<file path="src/rtl/decrypt_function_1.sv">
// decrypt_function_1: two-stage valid/ready decryption, data_1 = x - mask(rand_11), err on borrow/overflow.
// Optional saturating err_count output is enabled by defining DEC1_ERRCNT_EN.
module decrypt_function_1 #(
  parameter int unsigned CNT_W = 16
) (
  input  logic        Clk,
  input  logic        Rst,
  input  logic        in_valid,
  output logic        in_ready,
  input  logic [77:0] inEnc,
  output logic        out_valid,
  input  logic        out_ready,
  output logic [59:0] data_1,
  output logic [10:0] rand_11,
  output logic [5:0]  rand_6,
  output logic        err,
  output logic        busy
`ifdef DEC1_ERRCNT_EN
  ,output logic [CNT_W-1:0] err_count
`endif
);

  localparam int unsigned X_W    = 61;
  localparam int unsigned R11_W  = 11;
  localparam int unsigned R6_W   = 6;
  localparam int unsigned D_W    = 60;
  localparam int unsigned DIFF_W = 62;

  logic             r_s1_valid;
  logic [X_W-1:0]   r_s1_x;
  logic [R11_W-1:0] r_s1_r11;
  logic [R6_W-1:0]  r_s1_r6;

  logic              w_s2_load;
  logic              w_in_xfer;
  logic [D_W-1:0]    w_b;
  logic [DIFF_W-1:0] w_diff;

  // S2 refills when empty or draining; S1 advances on the same condition
  assign w_s2_load = !out_valid || out_ready;
  assign in_ready  = !Rst && (!r_s1_valid || w_s2_load);
  assign w_in_xfer = in_valid && in_ready;
  assign busy      = r_s1_valid || out_valid;

  // Mask pattern: r, ~r, ~r, r, ~r in 11-bit slices, topped by r[4:0]
  assign w_b    = {r_s1_r11[4:0], ~r_s1_r11, r_s1_r11, ~r_s1_r11, ~r_s1_r11, r_s1_r11};
  assign w_diff = {1'b0, r_s1_x} - {2'b00, w_b};

  always_ff @(posedge Clk or posedge Rst) begin
    if (Rst) begin
      r_s1_valid <= 1'b0;
      r_s1_x     <= '0;
      r_s1_r11   <= '0;
      r_s1_r6    <= '0;
    end else if (w_in_xfer) begin
      r_s1_valid <= 1'b1;
      r_s1_x     <= inEnc[77:17];
      r_s1_r11   <= inEnc[16:6];
      r_s1_r6    <= inEnc[5:0];
    end else if (w_s2_load) begin
      r_s1_valid <= 1'b0;
    end
  end

  always_ff @(posedge Clk or posedge Rst) begin
    if (Rst) begin
      out_valid <= 1'b0;
      data_1    <= '0;
      rand_11   <= '0;
      rand_6    <= '0;
      err       <= 1'b0;
    end else if (w_s2_load) begin
      out_valid <= r_s1_valid;
      if (r_s1_valid) begin
        data_1  <= w_diff[D_W-1:0];
        rand_11 <= r_s1_r11;
        rand_6  <= r_s1_r6;
        err     <= w_diff[DIFF_W-1] | w_diff[DIFF_W-2];
      end
    end
  end

`ifdef DEC1_ERRCNT_EN
  // Counts delivered faulted words, sticking at all-ones
  always_ff @(posedge Clk or posedge Rst) begin
    if (Rst) begin
      err_count <= '0;
    end else if (out_valid && out_ready && err && (err_count != {CNT_W{1'b1}})) begin
      err_count <= err_count + CNT_W'(1);
    end
  end
`endif

endmodule

</file>
<file path="config.mk">
export PLATFORM = asap7
export DESIGN_NAME = decrypt_function_1
export DESIGN_NICKNAME = d
export VERILOG_FILES = /design/src/rtl/decrypt_function_1.sv
export SDC_FILE = /design/constraint.sdc
export NUM_CORES = 1
export LEC_CHECK = 0
export BUFFER_PORTS_ARGS = -buffer_cell BUFx4_ASAP7_75t_R
export CORE_MARGIN = 1.5
export CORE_UTILIZATION = 60
export CORNER = BC
export DETAILED_ROUTE_END_ITERATION = 8
export GPL_TIMING_DRIVEN = 0
export PLACE_DENSITY = 0.91
export SETUP_SLACK_MARGIN = 40.0
export SYNTH_ARGS = -nofsm -noshare
export SYNTH_HDL_FRONTEND = slang
export SYNTH_SLANG_ARGS = --single-unit
</file>
<file path="constraint.sdc">
# times in ps, capacitances in fF
create_clock -name Clk -period 1190 [get_ports Clk]
set_input_delay 297.5 -clock Clk [delete_from_list [all_inputs] [get_ports Clk]]
set_output_delay 297.5 -clock Clk [all_outputs]
set_load 5 [all_outputs]
</file>
==> flow_summary.ini, run 1 <==
[outcome]
status = completed

[clock_tree]
clock_path_buffers = 2
clock_latency_ps = 68
clk_pin_slew_ps = 14
cts_tree = built
cts_made_buffers = 17
cts_setup_buffers = 0
cts.sinks = 158
cts.hold.buffers_added = 0
root_buffer = BUFx4
cts.repair.resized = 0
htree_levels = 4

[timing]
timing.setup.tns_ps = 0
worst_slew_pin_slew_ps = 148.4
timing.final.hold_violations = 0
whs_ps = 48.31
period_needed_ps = 730.0
rsz0062_at_grt = false
fin_crit_sh_pct = 61.35
slew_violations = 0
fmax_ghz = 1.370
relSlewSlack_pct = 53.61
setup_ws_ps = 460.0
setup_viol = 0
finClkSkew_ps = 8.003

[floorplan]
placementRows = 65
core_area_um2 = 310.8
die_w_um = 20.75
ios = 163
die-area_um2 = 430.6
die_h_um = 20.75
start_util_pct = 60.82

[global_routing]
grtUsagem2_pct = 31.73
m3_usage_pct = 27.28
grt_overflow = 0
grt_pass1_wl_mm = 7.419
first_global_vias = 13336
grt_max_degree = 57
grt-busiest-layer = M2
m4_usage_pct = 4.609
grt_use_total_pct = 13.65

[cells_and_area]
layout-drive-gt1-share_pct = 45.52
fin_nets = 1844
layout_commonest_cell = OA21x2
diodes = 0
layout_common_cells = OA21x2 (171), BUFx4 (163), DFFASRHQNx1 (158), TIEHIx1 (158), NAND2x1 (148)
syn_to_final_growth_pct = 18.06
utilization_pct = 71.80

[pwr]
combPwrFrac_pct = 60.2
swShare_pct = 40.87
pwr-share-clk_pct = 14.8
ir_drop_v = 0.001762
p_per_area_nw_per_um2 = 5660
intPower_uw = 746.9
power_frac_seq_pct = 24.9
p_leak_nw = 132.1
switchingPower_uw = 516.2

[logic_synthesis]
syn_inst = 1421
synth_area_um2 = 189.0
ys_types = 50
ys_dominant_reg_cell = DFFASRHQNx1
synth.ff_latch_count = 158
synth_seq_area_share_pct = 31.68
avgSynthCellArea_um2 = 0.1330
async_flop_share_pct = 100.0
yosys_warnings = 1

[job]
max_cap_violations = 0

[setup_path]
critPathKind = in2out
critPathBufInv = 3
crit_slowest_cell = BUFx2
critical_path.startpoint_type = input pin
crit_chain = BUFx4 > NOR2x1 > AOI21x1 > BUFx2 > BUFx4
cp_data_arrival_time_ps = 433
reg2reg_setup_slack_ps = 812
cp_max_fo = 10
cp.required_ps = 893
crit_path_frequent_cell = BUFx4
slowest_delay_ps = 30
end_kind = output port
critPathTopFamily = buffers and inverters

[drt]
drt.antenna.violating_nets = 0
routed_wirelength_mm = 4.977
first_pass_iters = 4
wl_m4_um = 846
vias = 15111
wl_per_cell_um = 2.615
wl_m2_mm = 1.580
drt_iter0_drc = 505
m3_wirelength_mm = 2.383
post-route-drc-count = 0
routed_via_density = 7.941

[min_path]
min_path_type = reg2reg

[place]
place.gp.congestion = 0.6471
dp_slack_ps = 463.6
io_buffers = 162
place_hpwl_mm = 3.965
==> cells by family (layout without fill, tap and decap cells) <==
kind of cell / count (synthesis) / after routing / share of synthesized area, %
buffers and inverters: 228 / 423 / 7.134
xor gates and xnor gates: 136 / 136 / 11.60
DFF: 158 / 158 / 31.68
adders and majority gates: 34 / 34 / 2.399
other: 1 / 158 / 0.02314
AOI/OAI and AO/OA: 435 / 435 / 26.34
and+or+nand+nor: 429 / 429 / 20.82
==> worst paths after layout <==
| check | start | endpoint | cells past startpoint |
|---|---|---|---|
| max | out_ready | in_ready | 5 |
| min | data_1[7] | data_1[7] | 2 |
| max reg2reg | r_s1_r11[0] | data_1[54] | 14 |
| min reg2reg | data_1[7] | data_1[7] | 2 |
| max in group asynchronous | Rst | data_1[13] | 3 |
| min in group asynchronous | Rst | r_s1_r11[0] | 2 |
==> stage by stage <==
stage	instances	area, um^2	total power, mW
final	1903	223.2	1.263
after global routing	1903	223.2	1.293
after CTS	1903	223.2	1.259
after detailed placement	1872	216.9	1.072
after global placement	1870	216.2	1.066
after floorplan	1578	195.9	0.9145
==> flip-flops by register name, indices dropped and copies added, names as in the netlist <==
register / count
r_s1_r11: 11
data_1: 60
out_valid: 1
rand_6: 6
r_s1_r6: 6
r_s1_x: 61
err: 1
rand_11: 11
r_s1_valid: 1
==> tightest hold or removal path: cells and delay by family, from the launching register on <==
family                 cells  cell delay (ps)
flip-flops                 1               38
AO/OA/AOI/OAI              1               15
buffers and inverters      1                8
==> power by group through the flow <==
stage | clock [mW] | sequential, mW | combinational, mW
after floorplan | 0 | 0.316 | 0.599
after global placement | 0 | 0.322 | 0.744
after detailed placement | 0 | 0.319 | 0.753
after CTS | 0.189 | 0.315 | 0.755
after global routing | 0.194 | 0.318 | 0.781
final | 0.188 | 0.315 | 0.761
==> synth_stat cells, types with 12 or more instances <==
master       number  area share [%]
AO221x1          14             1.1
OA21x2          171             9.2
AND4x1           45             2.4
OR3x1            21            0.97
OAI21x1          30             1.9
NOR2x1           15            0.69
INVx1           147             3.4
OR4x1            15            0.81
BUFx2            57             2.2
OR2x2            37             1.7
OA211x2          22             1.4
MAJx2            33             2.3
BUFx6f           12            0.93
AO21x1          108             5.0
AND3x1           35             1.6
XOR2x2           56             4.8
DFFASRHQNx1     158              32
XNOR2x2          72             6.1
AND2x2           99             4.6
NAND2x1         148             6.8
AOI21x1          14            0.86
==> cell type report <==
type | count | area [um^2]
Clock inverter | 13 | 2.683
Tie cell | 158 | 6.911
Multi-Input combinational cell | 1034 | 115.6
Tap cell | 130 | 3.791
Clock buffer | 18 | 3.601
Fill cell | 1474 | 87.66
Timing Repair Buffer | 164 | 17.18
Sequential cell | 158 | 59.89
Inverter | 148 | 6.532
Buffer | 80 | 6.984
==> layer usage <==
metal	vias to the layer above	share of wire, %
M1	5361	-
M2	8015	32
M3	1553	48
M4	179	17
M5	3	3.3
M6	0	0.060
M7	-	0
(Power assumes the default switching activity.)
==> inputs of run 2 (changes only) <==
--- a/config.mk
+++ b/config.mk
@@ -5,13 +5,14 @@
 export SDC_FILE = /design/constraint.sdc
 export NUM_CORES = 1
 export LEC_CHECK = 0
+export ABC_AREA = 1
 export BUFFER_PORTS_ARGS = -buffer_cell BUFx4_ASAP7_75t_R
 export CORE_MARGIN = 1.5
-export CORE_UTILIZATION = 60
+export CORE_UTILIZATION = 55
 export CORNER = BC
 export DETAILED_ROUTE_END_ITERATION = 8
 export GPL_TIMING_DRIVEN = 0
-export PLACE_DENSITY = 0.91
+export PLACE_DENSITY = 0.87
 export SETUP_SLACK_MARGIN = 40.0
 export SYNTH_ARGS = -nofsm -noshare
 export SYNTH_HDL_FRONTEND = slang
==> constraint.sdc (replaced) <==
# times in ps, capacitances in fF
create_clock -name Clk -period 640 [get_ports Clk]
set_input_delay 160 -clock Clk [delete_from_list [all_inputs] [get_ports Clk]]
set_output_delay 160 -clock Clk [all_outputs]
set_load 5 [all_outputs]
==> run 2 against run 1 <==
Setup slack got worse by 280 ps. Synthesized cell count increased by 28%. First-iteration DRC count decreased by 42%. Wire length increased by 15%. Clock skew increased by 1.8 ps. Critical path type unchanged.
==> flow_summary.ini, run 2 <==
[floorplan]
core_area_um2 = 393.8
placementRows = 73
die_h_um = 23.02
ios = 163
die-area_um2 = 529.9
start_util_pct = 55.98
die_w_um = 23.02

[clock_tree]
cts.hold.buffers_added = 0
clock_path_buffers = 2
cts.sinks = 158
root_buffer = BUFx4
cts_tree = built
cts_setup_buffers = 0
cts.repair.resized = 0
clk_pin_slew_ps = 14
clock_latency_ps = 70
cts_made_buffers = 17
htree_levels = 4

[setup_path]
critPathKind = in2out
slowest_delay_ps = 27
crit_chain = BUFx4 > NOR2x1 > AO21x1 > INVx1 > BUFx2 > BUFx2 > BUFx4
end_kind = output port
cp.required_ps = 480
cp_max_fo = 10
reg2reg_setup_slack_ps = 313
rr_worst_depth = 12
cp_data_arrival_time_ps = 301
crit_slowest_cell = BUFx4
r2r-start = r_s1_r11[0]
critical_path.startpoint_type = input pin
r2r-end = data_1[32]

[global_routing]
grt_use_total_pct = 13.07
first_global_vias = 15356
grt_max_degree = 57
grt_overflow = 0
grt_pass1_wl_mm = 8.578

[logic_synthesis]
yosys_warnings = 1
synth_comb_area_leader = simple AND/OR/NAND/NOR gates
synth_fa_ha_area_share_pct = 0.1521
yosysTopAreaCell = DFFASRHQNx1
synth-compound-area-share_pct = 25.12
syn_inst = 1822
ys_types = 34
synth.most_common_cell = INVx1
avgSynthCellArea_um2 = 0.1210
async_flop_share_pct = 100.0
ys_dominant_reg_cell = DFFASRHQNx1
netlist.area_leader.share_pct = 27.17
synth_xor_area_share_pct = 8.803
synth_top_cells_by_count = INVx1 (285), NOR2x1 (237), NAND2x1 (217)
synth-simple-area-share_pct = 28.45
synth.ff_latch_count = 158
synth_area_leaders = DFFASRHQNx1 (27%), AOI21x1 (9.4%), OAI21x1 (9.4%), NOR2x1 (9.4%), NAND2x1 (8.6%)
synth_area_um2 = 220.4
synth_seq_area_share_pct = 27.17

[place]
io_buffers = 162
dp_slack_ps = 179.2
place.gp.congestion = 0.6311
place_hpwl_mm = 4.867

[cells_and_area]
layout_commonest_cell = INVx1
register_area_um2 = 59.89
diodes = 0
syn_to_final_growth_pct = 15.56
top_regs = r_s1_x: 61 flops, data_1: 60 flops
layout_common_cells = INVx1 (284), NOR2x1 (237), NAND2x1 (217)
largest_register_ffs = 61
layout-drive-gt1-share_pct = 24.97
n_fill_cell = 1984
multi_input_area_um2 = 137.8
top_register = r_s1_x
fin_nets = 2245

[min_path]
hold_depth = 1
min_to = data_1[23]
hold_path_startpoint = data_1[23]
min_path_type = reg2reg

[pwr]
p_leak_nw = 138.8
total_power_mw = 2.450
ir_drop_v = 0.002964
p_per_area_nw_per_um2 = 9619

[job]
max_cap_violations = 0

[timing]
slew_violations = 0
relSlewSlack_pct = 62.41
setup_viol = 0
worst_slew_pin_slew_ps = 120.3
finClkSkew_ps = 9.823
timing.setup.tns_ps = 0
rsz0062_at_grt = false
timing.final.hold_violations = 0
fin_crit_sh_pct = 72.02
period_needed_ps = 460.9
setup_ws_ps = 179.1
fmax_ghz = 2.170

[drt]
routed_wirelength_mm = 5.700
vias = 16622
post-route-drc-count = 0
routed_via_density = 7.162
drt.antenna.violating_nets = 0
drt_iter0_drc = 291
first_pass_iters = 4
wl_per_cell_um = 2.456

[outcome]
status = completed
==> run 2: cell types whose count changed in the layout (fill, tap and decap cells not counted), sizes merged, moves of 22 or more <==
| cell | change |
|---|---|
| AND2 | -77 |
| AND4 | -46 |
| AO21 | +31 |
| AOI21 | +164 |
| INV | +172 |
| MAJ | -32 |
| NAND2 | +109 |
| NOR2 | +269 |
| OA21 | -165 |
| OA211 | -22 |
| OAI21 | +148 |
| OR2 | -37 |
| OR3 | -22 |
| XNOR2 | -33 |
==> run 2: worst max-delay path by stage <==
stage / start / to / depth (start not counted)
after CTS: out_ready / in_ready / 7
after detailed placement: out_ready / in_ready / 7
after global routing: out_ready / in_ready / 7
after floorplan: Rst / data_1[0] / 1
final: out_ready / in_ready / 7
after global placement: Rst / data_1[24] / 2
==> run 2: where the power goes <==
part | leakage, nW | internal (mW) | switching (mW) | total (mW)
combinational | 116 | 0.603 | 0.933 | 1.54
clock | 4.91 | 0.201 | 0.163 | 0.364
sequential | 18.0 | 0.473 | 0.0766 | 0.550
==> run 2: through the flow <==
stage	std cells	instance area (um^2)	hold slack [ps]	util, %
floorplan	1979	227.3	36.84	-
global placement	2287	248.1	38.18	63.00
detailed placement	2289	248.8	38.82	63.17
CTS	2321	254.7	38.98	64.68
global route	2321	254.7	40.54	64.68
finish	2321	254.7	39.04	64.68
==> run 2: cell type report <==
class	instances	area share (%)
plain buffers	81	3.194
repair buffers	164	6.743
inverters	319	5.712
clock inverters	11	0.6754
multi-input cells	1263	54.11
well taps	146	1.671
tie cells	158	2.713
flip-flops and latches	158	23.51
clock buffers	21	1.666
==> run 2: metal layers <==
| layer | vias up | global-route usage [%] | routed length, um |
|---|---|---|---|
| M1 | 6164 | - | - |
| M2 | 9024 | 27.75 | 1782 |
| M3 | 1261 | 27.15 | 2839 |
| M4 | 167 | 5.643 | 877 |
| M5 | 6 | 3.265 | 196 |
| M6 | 0 | 0 | 3 |
| M7 | - | 0 | 0 |
==> run 2: logic make-up (layout without fill, tap and decap cells) <==
family | after synthesis | in the layout
other | 1 | 158
adder cells (fa/ha/maj) | 2 | 2
XOR/XNOR | 120 | 120
buffers and inverters | 400 | 596
flip-flops | 158 | 158
AO/OA/AOI/OAI | 509 | 509
AND/OR/NAND/NOR | 632 | 632
==> run 2: critical path: cells and delay by family <==
| kind | cells | cell delay, ps |
|---|---|---|
| buf+inv | 5 | 106 |
| compound gates | 1 | 20 |
| simple gates | 1 | 11 |
==> inputs of run 3 (changes only) <==
--- a/config.mk
+++ b/config.mk
@@ -8,11 +8,11 @@
 export ABC_AREA = 1
 export BUFFER_PORTS_ARGS = -buffer_cell BUFx4_ASAP7_75t_R
 export CORE_MARGIN = 1.5
-export CORE_UTILIZATION = 55
+export CORE_UTILIZATION = 60
 export CORNER = BC
 export DETAILED_ROUTE_END_ITERATION = 8
 export GPL_TIMING_DRIVEN = 0
-export PLACE_DENSITY = 0.87
+export PLACE_DENSITY = 0.9
 export SETUP_SLACK_MARGIN = 40.0
 export SYNTH_ARGS = -nofsm -noshare
 export SYNTH_HDL_FRONTEND = slang
==> constraint.sdc (replaced) <==
# times in ps, capacitances in fF
create_clock -name Clk -period 457 [get_ports Clk]
set_input_delay 114.25 -clock Clk [delete_from_list [all_inputs] [get_ports Clk]]
set_output_delay 114.25 -clock Clk [all_outputs]
set_load 5 [all_outputs]
==> run 3 against run 2 <==
Total power is 41% higher. Non-clock buffer count stayed put. Combinational power is 40% higher. Critical path type is now reg2out. Hold slack worse by 0.59 ps. Clock power is 43% higher. Sequential share of layout area is 0.13 points lower. Core utilization is 6.2 points higher. Critical path depth is 1 lower. Highest routed layer unchanged. Global-route usage is 1.2 points higher.
==> flow_summary.ini, run 3 (synthesis results as in run 2) <==
[clock_tree]
cts.repair.resized = 0
clock_latency_ps = 68
root_buffer = BUFx4
clock_path_buffers = 2
htree_levels = 4
cts_tree = built
cts_setup_buffers = 0
cts_made_buffers = 17
cts.sinks = 158
cts.hold.buffers_added = 0
clk_pin_slew_ps = 16

[floorplan]
placementRows = 70
core_area_um2 = 361.3
die_w_um = 22.17
die-area_um2 = 491.4
start_util_pct = 61.01
ios = 163
die_h_um = 22.17

[cells_and_area]
layout-drive-gt1-share_pct = 24.97
top_regs = r_s1_x: 61 flops, data_1: 60 flops
largest_register_ffs = 61
layout_commonest_cell = INVx1
utilization_pct = 70.90
top_register = r_s1_x
fin_nets = 2245
layout_common_cells = INVx1 (284), NOR2x1 (237), NAND2x1 (217)
diodes = 0
syn_to_final_growth_pct = 16.20
n_fill_cell = 1709
finalNonFillerCells = 2315

[timing]
fin_crit_sh_pct = 81.26
timing.final.hold_violations = 0
rsz0062_at_grt = false
slew_violations = 0
relSlewSlack_pct = 57.17
period_needed_ps = 371.4
fmax_ghz = 2.693
worst_slew_pin_slew_ps = 137.1
finClkSkew_ps = 6.848
setup_viol = 0

[pwr]
p_leak_nw = 138.8
power_frac_seq_pct = 22.3
pwr-share-clk_pct = 15.1
swShare_pct = 48.98
p_per_area_nw_per_um2 = 13450
ir_drop_v = 0.004478
intPower_mw = 1.758
combPwrFrac_pct = 62.5
switchingPower_mw = 1.688

[drt]
routed_wirelength_mm = 5.734
first_pass_iters = 4
routed_via_density = 7.194
post-route-drc-count = 0
vias = 16653
drt_iter0_drc = 291
drt.antenna.violating_nets = 0
wl_per_cell_um = 2.477

[job]
max_cap_violations = 0

[global_routing]
first_global_vias = 15515
grt_max_degree = 57
grt_overflow = 0
grt_use_total_pct = 14.29
grt_pass1_wl_mm = 8.642

[setup_path]
cp.required_ps = 343
critical_path.startpoint_type = flip-flop
end_kind = output port
cp_max_fo = 10
cp_data_arrival_time_ps = 257
critPathKind = reg2out

[min_path]
min_path_type = reg2reg

[outcome]
status = completed

[place]
place.gp.congestion = 0.6385
io_buffers = 162
place_hpwl_mm = 4.821
placed_cells = 2283
[run 3: worst max-delay path, cell delays in order, from the launching register on]
cell         delay, ps
DFFASRHQNx1         55
NOR2x1              20
AO21x1              19
INVx1               11
BUFx2               25
BUFx2               27
BUFx4               27
[run 3: cell type report]
class	count	area (um^2)	area share, %
plain buffers	81	8.136	3.176
clock buffers	18	3.543	1.383
clock inverters	14	4.010	1.565
inverters	319	14.55	5.681
multi-input cells	1263	137.8	53.81
flip-flops and latches	158	59.89	23.38
well taps	140	4.082	1.594
tie cells	158	6.911	2.698
repair buffers	164	17.18	6.705
[run 3: through the flow]
stage	setup WS [ps]	total power, mW	hold WS [ps]	instance area [um^2]	TNS [ps]
floorplan	46.27	2.491	36.84	227.3	0
global placement	-51.02	2.897	38.39	247.9	-5145
detailed placement	88.56	2.917	38.75	248.6	0
CTS	84.41	3.435	38.82	256.1	0
global route	76.39	3.541	40.12	256.1	0
finish	85.63	3.446	38.44	256.1	0
[run 3: metal layers]
metal	wire [um]	GRT usage (%)	up-vias	share of wire [%]
M1	-	-	6169	-
M2	1736	30.59	8855	30
M3	2882	30.34	1430	50
M4	921	5.438	193	16
M5	187	3.109	6	3.3
M6	6	0	0	0.10
M7	0	0	-	0
[run 3: path summary, 6_finish.rpt]
kind                              from          to  slack [ps]  cells after the start
min in group asynchronous          Rst  r_s1_valid          70                      2
setup reg to reg           r_s1_r11[0]  data_1[32]         125                     12
hold reg to reg             data_1[31]  data_1[31]          38                      1
hold / removal              data_1[31]  data_1[31]          38                      1
max in group asynchronous          Rst  data_1[20]         283                      3
setup / recovery             out_valid    in_ready          86                      6
[run 3: power groups by stage]
stage / registers [mW] / logic, mW / clock network (mW)
6_report: 0.769 / 2.15 / 0.522
2_1_floorplan: 0.770 / 1.72 / 0
5_1_grt: 0.778 / 2.23 / 0.536
3_3_place_gp: 0.784 / 2.11 / 0
4_1_cts: 0.770 / 2.15 / 0.518
3_5_place_dp: 0.780 / 2.14 / 0
